**src/rtl/rns_ct_addsub_engine.sv**
```systemverilog
// Streaming RNS add/sub engine: one command, then poly0 and poly1 beats of LANES residues.
// Define RNS_ADDSUB_RANGE_CHECK_EN to build the sticky operand range checker (range_err).
module rns_ct_addsub_engine #(
    parameter int unsigned W       = 32,
    parameter int unsigned NCOEFF  = 4,
    parameter int unsigned NPRIMES = 2,
    parameter int unsigned LANES   = 2
) (
    input  logic                 clk,
    input  logic                 reset,
    input  logic [NPRIMES*W-1:0] moduli,
    input  logic                 cmd_valid,
    output logic                 cmd_ready,
    input  logic [1:0]           cmd_mode,
    input  logic                 in_valid,
    output logic                 in_ready,
    input  logic [LANES*W-1:0]   in_x,
    input  logic [LANES*W-1:0]   in_y,
    output logic                 out_valid,
    input  logic                 out_ready,
    output logic [LANES*W-1:0]   out_z,
    output logic                 out_poly,
    output logic                 out_last,
    output logic                 done,
    output logic                 range_err
);
    localparam int unsigned NBEAT = NCOEFF * NPRIMES / LANES;
    localparam int unsigned CW = (NBEAT > 1) ? $clog2(NBEAT) : 1;
    localparam logic [CW-1:0] LastBeat = CW'(NBEAT - 1);
    localparam logic [1:0] ModeSub = 2'd1;
    localparam logic [1:0] ModePt  = 2'd2;

    typedef enum logic [1:0] {StIdle, StRun, StDrain} state_t;

    state_t             state;
    logic [1:0]         mode;
    logic [CW-1:0]      beat_cnt;
    logic               in_poly;
    logic               in_fire;
    logic               last_beat;
    logic               pt_pass;
    logic [LANES*W-1:0] z_next;

    assign cmd_ready = (state == StIdle);
    assign in_ready  = (state == StRun) && (!out_valid || out_ready);
    assign in_fire   = in_valid && in_ready;
    assign last_beat = (beat_cnt == LastBeat);
    // CT-PT poly0 passes the ciphertext through untouched
    assign pt_pass   = (mode == ModePt) && !in_poly;
    assign done      = (state == StDrain) && out_valid && out_ready;

`ifdef RNS_ADDSUB_RANGE_CHECK_EN
    logic [LANES-1:0] lane_err;
`endif

    for (genvar l = 0; l < LANES; l++) begin : g_lane
        localparam int unsigned P = l % NPRIMES;
        logic [W-1:0] x, y, q, z;
        logic [W:0]   sum;

        assign x   = in_x[l*W +: W];
        assign y   = in_y[l*W +: W];
        assign q   = moduli[P*W +: W];
        assign sum = {1'b0, x} + {1'b0, y};

        always_comb begin
            if (pt_pass) begin
                z = x;
            end else if (mode == ModeSub) begin
                z = (x < y) ? x - y + q : x - y;
            end else begin
                z = (sum >= {1'b0, q}) ? W'(sum - {1'b0, q}) : sum[W-1:0];
            end
        end

        assign z_next[l*W +: W] = z;
`ifdef RNS_ADDSUB_RANGE_CHECK_EN
        assign lane_err[l] = (x >= q) || (!pt_pass && (y >= q));
`endif
    end

    always_ff @(posedge clk or negedge reset) begin
        if (!reset) begin
            state     <= StIdle;
            mode      <= 2'd0;
            beat_cnt  <= '0;
            in_poly   <= 1'b0;
            out_valid <= 1'b0;
            out_z     <= '0;
            out_poly  <= 1'b0;
            out_last  <= 1'b0;
        end else begin
            case (state)
                StIdle: begin
                    if (cmd_valid) begin
                        state    <= StRun;
                        mode     <= cmd_mode;
                        beat_cnt <= '0;
                        in_poly  <= 1'b0;
                    end
                end
                StRun: begin
                    if (in_fire) begin
                        if (last_beat) begin
                            beat_cnt <= '0;
                            in_poly  <= ~in_poly;
                            if (in_poly) state <= StDrain;
                        end else begin
                            beat_cnt <= beat_cnt + 1'b1;
                        end
                    end
                end
                StDrain: begin
                    if (out_valid && out_ready) state <= StIdle;
                end
                default: state <= StIdle;
            endcase

            if (in_fire) begin
                out_valid <= 1'b1;
                out_z     <= z_next;
                out_poly  <= in_poly;
                out_last  <= last_beat;
            end else if (out_ready) begin
                out_valid <= 1'b0;
            end
        end
    end

`ifdef RNS_ADDSUB_RANGE_CHECK_EN
    logic range_q;

    always_ff @(posedge clk or negedge reset) begin
        if (!reset) begin
            range_q <= 1'b0;
        end else if (cmd_valid && cmd_ready) begin
            range_q <= 1'b0;
        end else if (in_fire && (|lane_err)) begin
            range_q <= 1'b1;
        end
    end

    assign range_err = range_q;
`else
    assign range_err = 1'b0;
`endif

endmodule

```
**config.mk**
```make
export PLATFORM = asap7
export DESIGN_NAME = rns_ct_addsub_engine
export DESIGN_NICKNAME = d
export VERILOG_FILES = /design/src/rtl/rns_ct_addsub_engine.sv
export SDC_FILE = /design/constraint.sdc
export NUM_CORES = 1
export LEC_CHECK = 0
export BUFFER_PORTS_ARGS = -buffer_cell BUFx2_ASAP7_75t_R
export CAP_MARGIN = 40
export CORE_MARGIN = 1
export CORE_UTILIZATION = 59
export CORNER = BC
export CTS_CLUSTER_SIZE = 24
export DETAILED_ROUTE_END_ITERATION = 8
export PLACE_DENSITY = 0.85
export SLEW_MARGIN = 40
export SYNTH_ARGS = -nofsm -noshare
export SYNTH_HDL_FRONTEND = slang
export SYNTH_SLANG_ARGS = --single-unit
```
**constraint.sdc**
```tcl
# times in ps, capacitances in fF
create_clock -name clk -period 795 [get_ports clk]
set_clock_uncertainty 10 [all_clocks]
set_input_delay 159 -clock clk [delete_from_list [all_inputs] [get_ports clk]]
set_output_delay 159 -clock clk [all_outputs]
set_load 1 [all_outputs]
```
# After elaboration in Yosys (flattened, before gate mapping)
# Index checks and enable logic that the tools add are counted.
[op_classes]
n_eq_ne = 10
mux = 24
addsub = 9
n_reduce_logical = 16
n_bitwise = 1
order_cmp = 4
[ops]
columns = ["operator", "n"]
rows = [
  ["$mux W32", 8],
  ["$sub A32 B32 Y32", 4],
  ["$add A32 B32 Y33", 2],
  ["$ge A33 B32 Y1", 2],
  ["$add A32 B32 Y32", 2],
  ["$lt A32 B32 Y1", 2],
  ["$mux W2", 8],
  ["$ne A2 B2 Y1 const B", 4],
  ["$eq A2 B2 Y1 const B", 3],
  ["$logic_and A1 B1 Y1", 6],
  ["$pmux W2 S3", 1],
  ["$mux W1", 5],
  ["$reduce_and A5 Y1", 1],
  ["$eq A2 B1 Y1 const B", 2],
  ["$pmux W2 S2", 1],
  ["$reduce_and A4 Y1", 1],
  ["$reduce_bool A2 Y1", 2],
  ["$reduce_and A3 Y1", 1],
  ["$add A2 B1 Y2 const B", 1],
  ["$logic_not A1 Y1", 2],
  ["$logic_not A2 Y1", 1],
  ["$ne A2 B1 Y1 const B", 1],
  ["$pmux W1 S2", 1],
  ["$reduce_and A2 Y1", 1],
  ["other kinds (2)", 2],
]
[totals]
output_inout_bits = 71
input_bits = 199
reg_bits = 74

# Depth between registers and ports, before layout
# Gate-level depths: netlist (run 1).
[depth]
word_depth = 6
depth_mapped = 21

# Worst setup path before layout (run 1)
# No wires, ideal clock.
[synth_path]
path_kind = "input-to-reg"
start = "input in_x[0]"
end = "register out_z[31]"
setup_slack_ps = 120.4
path_buffers = 3
stages = 21
t_arrival_ps = 649.9
setup_time_ps = 14.7
path_cell_list = "BUFx2 AND2x2 FAx1 FAx1 INVx1 FAx1 INVx1 MAJx2 AO211x2 AO22x1 MAJx2 AOI211x1 AO221x1 AOI211x1 OR3x1 BUFx2 BUFx2 AO32x1 NOR3x1 OA211x2 AO211x2"
[synth_between]
elab_chain_cells = 5
elab_cells_between_ends = 10
classes_between = "add/sub (4); order compare (2); mux (4)"
[synth_rtl]
columns = ["element", "line_no", "source"]
rows = [
  ["start: declaration", "17", "input logic [LANES*W-1:0] in_x,"],
  ["$add A32 B32 Y33 or $sub A32 B32 Y32 (tied branches)", "64, 70", ""],
  ["$sub A32 B32 Y32, or another cell as far along", "72", "z = (sum >= {1'b0, q}) ? W'(sum - {1'b0, q}) : sum[W-1:0];"],
  ["$mux W32 (on tied branches)", "72, 70", ""],
  ["$mux W32 *", "69", "end else if (mode == ModeSub) begin"],
  ["$mux W32 *", "67", "if (pt_pass) begin"],
  ["end signal: assignment", "121", "out_z <= z_next;"],
  ["end: declaration", "21", "output logic [LANES*W-1:0] out_z,"],
]
# Mark *: on every way between the ends. The rest lies on a longest branch, timed or not.
# A chain may end at the register's enable or synchronous reset.

# Final worst setup path (run 1)
[layout_path]
start = "input in_x[0]"
end = "register out_z[11]"
# Same word-level chain as after synthesis.

==> impl_metrics.py, run 1 <==
metrics = {
    "routing": {
        "routed_via_density": 8.90,
        "drt_iter0_drc": 893,
        "drt-pass1-iter-count": 4,
        "vias": 36400,
        "wl_per_cell_um": 2.78,
        "wl_mm": 11.4,
        "drc": 0,
        "ant_nets": 0,
    },
    "clock_tree": {
        "clkLatencyLatePin_ps": 48,
        "tritoncts": "done",
        "postCtsSetupRepairBufs": 0,
        "cts_buffers": 9,
        "cts_sinks": 74,
        "cts_hold_buf": 0,
        "clockRootBuffer": "BUFx8",
        "clkTransAtPathRegs_ps": 13,
        "htreeDepth": 3,
        "cts_max_path_buffers": 2,
        "ctsResizeCount": 0,
    },
    "setup_path": {
        "crit_chain": "BUFx2, AND2x2, FAx1, FAx1, INVx1, FAx1, INVx1, MAJx2, AO211x2, AO22x1, MAJx2, AOI211x1, AO221x1, AOI211x1, OR3x1, NAND2x1, OA211x2, OA21x2, AO21x2",
        "endpoint_kind": "flop",
        "path_buf_inv": 3,
        "max_stage_delay_ps": 74,
        "cpMostUsedCell": "FAx1",
        "crit_family": "compound AO/OA/AOI/OAI gates",
        "setup.worst_path.start_class": "primary input",
        "arrival_ps": 729,
        "crit_required_ps": 817,
        "worst_path_max_delay_cell": "FAx1",
        "crit_type": "in -> reg",
        "path_max_fanout": 15,
    },
    "yosys": {
        "synth-main-ff-cell": "DFFASRHQNx1",
        "yosys_register_bits": 74,
        "async_flop_share": 1.00,
        "ys.warnings.count": 1,
        "yosysTopAreaCell": "XNOR2x2",
        "ys_seq_area_frac": 0.0659,
        "yosys.area_share.adder": 0.0617,
        "syn_area_um2": 425,
        "syn_avg_cell_area_um2": 0.115,
        "synth_comb_area_leader": "compound AO/OA/AOI/OAI gates",
        "synthXorXnorAreaFrac": 0.168,
        "synth_top_area_share": 0.125,
        "synth_compound_area_frac": 0.366,
        "synth_cell_types": 48,
        "syn_inst": 3698,
        "synthSimpleGateAreaFrac": 0.269,
        "synth_area_leaders": "XNOR2x2, AO21x1, DFFASRHQNx1",
    },
    "placement": {
        "place_ws_ps": 52.6,
        "port_buffers": 268,
        "dp_hpwl_mm": 9.51,
        "dp.cells": 4073,
        "placed_area_um2": 441,
        "routabilityCongestion": 0.663,
    },
    "sta": {
        "maxSlewViolCount": 0,
        "worst_pin_slew_ps": 213,
        "post-route-period-util": 0.889,
        "finalSetupViolations": 0,
        "timing.hold.ws_ps": 28.8,
        "fin_ws_ps": 88.4,
        "setup-tns-final_ps": 0,
        "rsz0062_at_grt": "no",
        "hold_viol": 0,
        "slew-limit-headroom": 0.334,
        "finalCriticalPeriod_ps": 707,
        "max_freq_mhz": 1420,
    },
    "cells_and_area": {
        "diodes": 0,
        "nets": 4051,
        "fin_util": 0.619,
        "drive_gt1_frac": 0.470,
        "layout_commonest_cell": "AO21x1",
        "fin_area_um2": 443,
        "final_cells": 4088,
        "layout_common_cells": "AO21x1, XNOR2x2, AND2x2, INVx1, BUFx2",
        "syn_to_final_growth_pct": 4.12,
    },
    "die": {
        "start_util": 0.594,
        "pin_count": 270,
        "die-area_um2": 832,
        "die_w_um": 28.9,
        "coreArea_um2": 716,
        "rows": 99,
        "die_y_um": 28.9,
    },
    "grt": {
        "first_global_vias": 31300,
        "grt_max_degree": 66,
        "grt_usage": 0.157,
        "grt_pass1_wl_mm": 16.8,
        "grt_overflow": 0,
    },
    "power": {
        "max-vdd-ir-drop_v": 0.00428,
        "p_per_area_nw_per_um2": 5860,
        "power_leakage_nw": 296,
        "power_mw": 2.60,
    },
    "run_status": {
        "run_status": "complete, no violations",
    },
    "hold_path": {
        "min_path_type": "reg -> reg",
    },
    "run": {
        "cap_viol_max_count": 0,
    },
}
==> routing by layer <==
layer | up-vias | GRT usage | part of all wire | wire (um)
M7 | - | 0 | 0.00044 | 5
M1 | 13400 | - | - | -
M2 | 19800 | 0.366 | 0.34 | 3870
M3 | 2861 | 0.323 | 0.48 | 5490
M6 | 4 | 0 | 0.00026 | 3
M4 | 300 | 0.0443 | 0.15 | 1660
M5 | 8 | 0.0288 | 0.031 | 358
==> flip-flops by register name, summed over array words and instances (netlist names) <==
name and flops:
out_last 1, beat_cnt 2, out_z 64, mode 2, state 2, out_valid 1
out_poly 1, in_poly 1
==> report_power, final <==
part	switching (mW)	internal [mW]	total, mW	leakage (nW)
Combinational	1.09	1.10	2.19	285
Clock	0.0632	0.0558	0.119	1.76
Sequential	0.0386	0.249	0.288	8.75
Total	1.19	1.41	2.60	296
==> kinds of logic after synthesis <==
family | count (synthesis)
XOR/XNOR | 444
AND/OR/NAND/NOR | 1225
other | 2
buffers and inverters | 520
adder cells (fa/ha/maj) | 191
flip-flops | 74
AO/OA/AOI/OAI | 1242
==> cells in the mapped netlist, types with 12 or more instances <==
library cell,count
AO32x1,30
XNOR2x2,331
XOR2x2,104
DFFASRHQNx1,74
NOR3x1,25
AO211x2,36
AOI22x1,22
FAx1,16
NAND2x1,195
AOI211x1,52
OAI21x1,100
INVx1,292
AND2x2,306
AND3x1,134
NOR2x1,93
AOI221x1,12
MAJx2,175
NAND3x1,34
AO31x2,69
AO21x1,374
AND4x1,82
OR4x1,52
OA21x2,179
BUFx2,216
AO22x1,35
OR3x1,165
OA22x2,13
OA211x2,121
OR2x2,115
OA31x2,43
AO221x1,41
AOI21x1,97
==> worst reg2reg max path, stage delays in order (launching register included) <==
cell	delay, ps
DFFASRHQNx1	60
INVx1	19
OA211x2	43
AND2x4	59
NAND2x2	80
AO21x1	29
AO221x1	14
OA211x2	19
==> cell type report <==
class / instances / area, um^2
well taps: 248 / 7.23
repair buffers: 281 / 21.7
multi-input cells: 3102 / 368
clock buffers: 9 / 1.57
inverters: 293 / 12.8
flip-flops and latches: 74 / 28.1
fillers: 4026 / 273
clock inverters: 6 / 0.525
tie cells: 75 / 3.28
==> path summary, 6_finish.rpt <==
kind,from,endpoint,slack (ps),cells after the start
min in group asynchronous,reset,out_z[62]$_DFFE_PN0P_,109,1
min reg2reg,out_z[43]$_DFFE_PN0P_,out_z[43]$_DFFE_PN0P_,29,1
max in group asynchronous,reset,out_z[3]$_DFFE_PN0P_,564,3
min,out_z[43]$_DFFE_PN0P_,out_z[43]$_DFFE_PN0P_,29,1
max reg2reg,state[0]$_DFFE_PN0P_,out_z[57]$_DFFE_PN0P_,447,7
max,in_x[0],out_z[11]$_DFFE_PN0P_,88,19
No activity file was read; power rests on OpenSTA's default activity.
==> run 2: changes to the inputs <==
--- a/config.mk
+++ b/config.mk
@@ -7,12 +7,13 @@
 export LEC_CHECK = 0
 export BUFFER_PORTS_ARGS = -buffer_cell BUFx2_ASAP7_75t_R
 export CAP_MARGIN = 40
-export CORE_MARGIN = 1
-export CORE_UTILIZATION = 59
+export CELL_PAD_IN_SITES_DETAIL_PLACEMENT = 1
+export CELL_PAD_IN_SITES_GLOBAL_PLACEMENT = 2
+export CORE_UTILIZATION = 40
 export CORNER = BC
 export CTS_CLUSTER_SIZE = 24
 export DETAILED_ROUTE_END_ITERATION = 8
-export PLACE_DENSITY = 0.85
+export PLACE_DENSITY = 0.88
 export SLEW_MARGIN = 40
 export SYNTH_ARGS = -nofsm -noshare
 export SYNTH_HDL_FRONTEND = slang
==> constraint.sdc (replaced) <==
# times in ps, capacitances in fF
create_clock -name clk -period 690 [get_ports clk]
set_clock_uncertainty 10 [all_clocks]
set_input_delay 138 -clock clk [delete_from_list [all_inputs] [get_ports clk]]
set_output_delay 138 -clock clk [all_outputs]
set_load 1 [all_outputs]
==> run 2 against run 1 <==
Clock power grew 29%. Global-route usage shrank 2.9 points. Worst hold slack lost 0.31 ps. Die area grew 44%. Via count grew 0.18%. Power grew 17%. Combinational power grew 17%. Critical path depth is the same. Worst setup slack lost 77 ps. Register-to-register slack lost 95 ps. Flip-flop and latch count is the same. Critical path type unchanged.
==> impl_metrics.py, run 2 (synthesized netlist as in run 1, its figures left out) <==
metrics = {
    "power": {
        "p_per_area_nw_per_um2": 6820,
        "clockPowerShare": 0.051,
        "internal_power_mw": 1.64,
        "switchingPower_mw": 1.41,
        "power_leakage_nw": 297,
        "switching_share": 0.462,
        "combPwrFrac": 0.841,
        "power_mw": 3.05,
        "p_seq_frac": 0.108,
        "max-vdd-ir-drop_v": 0.00355,
    },
    "routing": {
        "ant_nets": 0,
        "drt_iter0_drc": 766,
        "vias": 36400,
        "wl_per_cell_um": 3.19,
        "drt-pass1-iter-count": 4,
        "wl_mm": 13.3,
        "drc": 0,
        "routed_via_density": 8.75,
    },
    "clock_tree": {
        "cts_hold_buf": 0,
        "tritoncts": "done",
        "clkLatencyLatePin_ps": 45,
        "ctsResizeCount": 0,
        "cts_sinks": 74,
        "clkTransAtPathRegs_ps": 14,
        "clockRootBuffer": "BUFx8",
        "cts_max_path_buffers": 2,
        "cts_buffers": 9,
        "htreeDepth": 3,
        "postCtsSetupRepairBufs": 0,
    },
    "cells_and_area": {
        "fin_util": 0.423,
        "largest-register": "out_z",
        "largest_register_ffs": 64,
        "diodes": 0,
        "drive_gt1_frac": 0.473,
        "fillers": 7112,
        "syn_to_final_growth_pct": 4.98,
        "nets": 4073,
        "final_cells": 4164,
        "layout_commonest_cell": "AO21x1",
        "layout_common_cells": "AO21x1, XNOR2x2, AND2x2, INVx1, BUFx2",
    },
    "die": {
        "die-area_um2": 1200,
        "rows": 120,
        "pin_count": 270,
        "die_w_um": 34.6,
        "start_util": 0.403,
        "die_y_um": 34.6,
        "coreArea_um2": 1060,
    },
    "setup_path": {
        "setup.worst_path.start_class": "primary input",
        "crit_type": "in -> reg",
        "arrival_ps": 699,
        "crit_required_ps": 711,
        "path_max_fanout": 14,
        "endpoint_kind": "flop",
    },
    "sta": {
        "finalSetupViolations": 0,
        "post-route-period-util": 0.983,
        "hold_viol": 0,
        "finalCriticalPeriod_ps": 678,
        "slew-limit-headroom": 0.554,
        "setup-tns-final_ps": 0,
        "timing.hold.ws_ps": 28.5,
        "max_freq_mhz": 1470,
        "worst_pin_slew_ps": 143,
        "rsz0062_at_grt": "no",
        "maxSlewViolCount": 0,
    },
    "grt": {
        "grt_usage": 0.128,
        "first_global_vias": 32500,
        "grt_max_degree": 50,
        "grt_pass1_wl_mm": 19.2,
        "grt_overflow": 0,
    },
    "hold_path": {
        "min_path_type": "reg -> reg",
    },
    "placement": {
        "dp.cells": 4147,
        "port_buffers": 268,
        "routabilityCongestion": 0.616,
        "dp_hpwl_mm": 11.3,
    },
    "run_status": {
        "run_status": "complete, no violations",
    },
    "run": {
        "cap_viol_max_count": 0,
    },
}
[run 2: layout make-up]
type	count	area (um^2)	area share
clock buffers	11	1.88	0.00421
clock inverters	5	0.437	0.000979
tie cells	75	3.28	0.00735
flip-flops and latches	74	28.1	0.0628
repair buffers	303	23.6	0.0530
inverters	293	12.8	0.0287
multi-input cells	3102	368	0.823
well taps	301	8.78	0.0197
[run 2: through the flow]
| step | worst slack, ps | cell area, um^2 |
|---|---|---|
| 2_1_floorplan | 36.4 | 429 |
| 3_3_place_gp | -13.1 | 443 |
| 3_5_place_dp | -20.2 | 444 |
| 4_1_cts | 27.1 | 446 |
| 5_1_grt | 2.37 | 447 |
| 6_report | 11.8 | 447 |
[run 2: power by group through the flow]
| stage | Clock (mW) | Combinational (mW) | Sequential [mW] |
|---|---|---|---|
| after floorplan | 0 | 2.15 | 0.322 |
| after global placement | 0 | 2.52 | 0.333 |
| after detailed placement | 0 | 2.55 | 0.334 |
| after CTS | 0.156 | 2.56 | 0.330 |
| after global routing | 0.162 | 2.66 | 0.334 |
| final | 0.154 | 2.56 | 0.330 |
[run 2: worst max-delay path: stages]
cell and delay [ps]:
BUFx2 16, AND2x2 21, FAx1 78, FAx1 34
INVx1 15, FAx1 28, INVx1 13, MAJx2 25
AO211x2 17, AO22x1 23, MAJx2 24, AOI211x1 18
AO221x1 35, AOI211x1 30, OR3x1 53, NAND2x1 58
OA211x2 34, OA21x2 16, AO21x2 11
[run 2: path summary, 6_finish.rpt]
check | startpoint | end | slack, ps | depth (start not counted)
setup / recovery | in_y[0] | out_z[11]$_DFFE_PN0P_ | 12 | 19
hold / removal | out_last$_DFFE_PN0P_ | out_last$_DFFE_PN0P_ | 29 | 1
setup reg to reg | state[0]$_DFFE_PN0P_ | out_z[57]$_DFFE_PN0P_ | 352 | 7
hold reg to reg | out_last$_DFFE_PN0P_ | out_last$_DFFE_PN0P_ | 29 | 1
max in group asynchronous | reset | out_z[42]$_DFFE_PN0P_ | 463 | 3
min in group asynchronous | reset | out_valid$_DFFE_PN0P_ | 99 | 1
[run 2: metal layers]
metal | global-route usage | part of all wire | up-vias | wire (um)
M7 | 0 | 0 | - | 0
M6 | 0 | 0 | 0 | 0
M5 | 0.0191 | 0.023 | 0 | 312
M4 | 0.0278 | 0.090 | 226 | 1190
M3 | 0.265 | 0.48 | 1864 | 6450
M2 | 0.309 | 0.40 | 20900 | 5350
M1 | - | - | 13500 | -
==> run 3: changes to the inputs <==
==> constraint.sdc (replaced) <==
# times in ps, capacitances in fF
create_clock -name clk -period 630 [get_ports clk]
set_clock_uncertainty 10 [all_clocks]
set_input_delay 126 -clock clk [delete_from_list [all_inputs] [get_ports clk]]
set_output_delay 126 -clock clk [all_outputs]
set_load 1 [all_outputs]
==> run 3 against run 2 <==
Die area unchanged. Flip-flop and latch count unchanged. Sequential power up 9.7%. Combinational power up 11%. Critical path depth up 1. Clock-buffer cell count up 2. Power up 11%. Via count up 1.4%. Worst setup slack better by 15 ps. Critical endpoint is now out_z[6]$_DFFE_PN0P_.
==> impl_metrics.py, run 3 (synthesized netlist as in run 1, its figures left out) <==
metrics = {
    "run_status": {
        "run_status": "complete, no violations",
    },
    "grt": {
        "grt_pass1_wl_mm": 19.4,
        "grt_usage": 0.129,
        "grt_max_degree": 56,
        "grt_overflow": 0,
        "first_global_vias": 32400,
    },
    "cells_and_area": {
        "largest_register_ffs": 64,
        "diodes": 0,
        "regArea_um2": 28.1,
        "drive_gt1_frac": 0.480,
        "layout_common_cells": "AO21x1, XNOR2x2, AND2x2, INVx1, BUFx2",
        "layout_commonest_cell": "AO21x1",
        "nets": 4125,
        "final_cells": 4216,
        "multiInputGateArea_um2": 368,
        "largest-register": "out_z",
        "fillers": 7167,
        "fin_area_um2": 452,
        "syn_to_final_growth_pct": 6.29,
    },
    "placement": {
        "port_buffers": 268,
        "placed_area_um2": 448,
        "dp_hpwl_mm": 11.3,
        "dp.cells": 4196,
        "routabilityCongestion": 0.627,
    },
    "sta": {
        "rsz0062_at_grt": "no",
        "maxSlewViolCount": 0,
        "post-route-period-util": 0.957,
        "finalSetupViolations": 0,
        "hold_viol": 0,
        "max_freq_mhz": 1660,
        "setup-tns-final_ps": 0,
        "slew-limit-headroom": 0.530,
        "worst_pin_slew_ps": 150,
        "finalCriticalPeriod_ps": 603,
    },
    "power": {
        "power_leakage_nw": 303,
        "max-vdd-ir-drop_v": 0.00466,
        "p_per_area_nw_per_um2": 7490,
    },
    "run": {
        "cap_viol_max_count": 0,
    },
    "clock_tree": {
        "cts_hold_buf": 0,
        "tritoncts": "done",
        "clkTransAtPathRegs_ps": 14,
        "cts_max_path_buffers": 2,
        "ctsResizeCount": 0,
        "cts_sinks": 74,
        "cts_buffers": 9,
        "clkLatencyLatePin_ps": 46,
        "postCtsSetupRepairBufs": 0,
        "htreeDepth": 3,
        "clockRootBuffer": "BUFx8",
    },
    "routing": {
        "drt-pass1-iter-count": 4,
        "route.m3.wl_mm": 6.52,
        "routed_via_density": 8.76,
        "wl_mm": 13.4,
        "wl_per_cell_um": 3.19,
        "ant_nets": 0,
        "m2_length_mm": 5.42,
        "wl_m4_mm": 1.22,
        "drc": 0,
        "top_layer_used": "M5",
        "vias": 37000,
        "drt_iter0_drc": 851,
    },
    "setup_path": {
        "arrival_ps": 624,
        "endpoint_kind": "flop",
        "worstSetupStartpoint": "in_x[0]",
        "r2r-start": "state[0]$_DFFE_PN0P_",
        "crit_type": "in -> reg",
        "path_max_fanout": 13,
        "setup.worst_path.start_class": "primary input",
        "crit_required_ps": 651,
    },
    "hold_path": {
        "min_path_type": "reg -> reg",
        "hp-start": "out_last$_DFFE_PN0P_",
    },
    "die": {
        "die_w_um": 34.6,
        "start_util": 0.403,
        "pin_count": 270,
        "die-area_um2": 1200,
        "rows": 120,
        "coreArea_um2": 1060,
        "die_y_um": 34.6,
    },
}
-- run 3: cell count changes in the layout (fill, tap and decap cells not counted), moves of 2 or more --
cell,before,now
BUFx16f,3,7
BUFx3,27,77
BUFx6f,4,2
INVx5,2,0
BUFx8,9,11
-- run 3: layout make-up --
type,count,area share
inverters,293,0.0284
well taps,301,0.0194
flip-flops and latches,74,0.0620
clock inverters,3,0.000548
multi-input cells,3102,0.813
repair buffers,355,0.0643
clock buffers,13,0.00493
tie cells,75,0.00726
-- run 3: through the flow --
step	total power [mW]	hold WS (ps)	utilization	setup WS (ps)
floorplan	2.71	26.9	-	0.973
global placement	3.15	28.4	0.424	-8.34
detailed placement	3.19	28.7	0.425	-12.5
CTS	3.37	29.0	0.427	37.3
global route	3.50	30.5	0.429	18.1
finish	3.39	29.0	0.429	26.8
-- run 3: worst paths after layout --
| path | end | slack (ps) | cells after the start |
|---|---|---|---|
| setup / recovery | out_z[6]$_DFFE_PN0P_ | 27 | 20 |
| hold reg to reg | out_last$_DFFE_PN0P_ | 29 | 1 |
| min in group asynchronous | out_valid$_DFFE_PN0P_ | 92 | 1 |
| setup reg to reg | out_z[57]$_DFFE_PN0P_ | 211 | 8 |
| max in group asynchronous | out_z[3]$_DFFE_PN0P_ | 407 | 3 |
| hold / removal | out_last$_DFFE_PN0P_ | 29 | 1 |
-- run 3: report_power, final --
part | total [mW] | switching (mW) | internal [mW]
Combinational | 2.85 | 1.42 | 1.43
Clock | 0.177 | 0.0832 | 0.0941
Sequential | 0.362 | 0.0481 | 0.314
-- run 3: metal layers --
| metal | track usage | up-vias |
|---|---|---|
| M1 | - | 13600 |
| M2 | 0.313 | 21300 |
| M3 | 0.266 | 1919 |
| M4 | 0.0288 | 211 |
| M5 | 0.0181 | 0 |
| M6 | 0 | 0 |
| M7 | 0 | - |
-- run 3: critical path: stages --
cell and delay (ps):
BUFx2 11, AND2x2 18, FAx1 72, FAx1 28, INVx1 15, FAx1 22
INVx1 12, MAJx2 24, AO211x2 17, AO22x1 23, MAJx2 24, AOI211x1 24
AO221x2 32, AOI211x1 23, OR3x1 35, BUFx3 25, AO21x1 23, XOR2x2 24
AO21x1 15, AO22x1 16
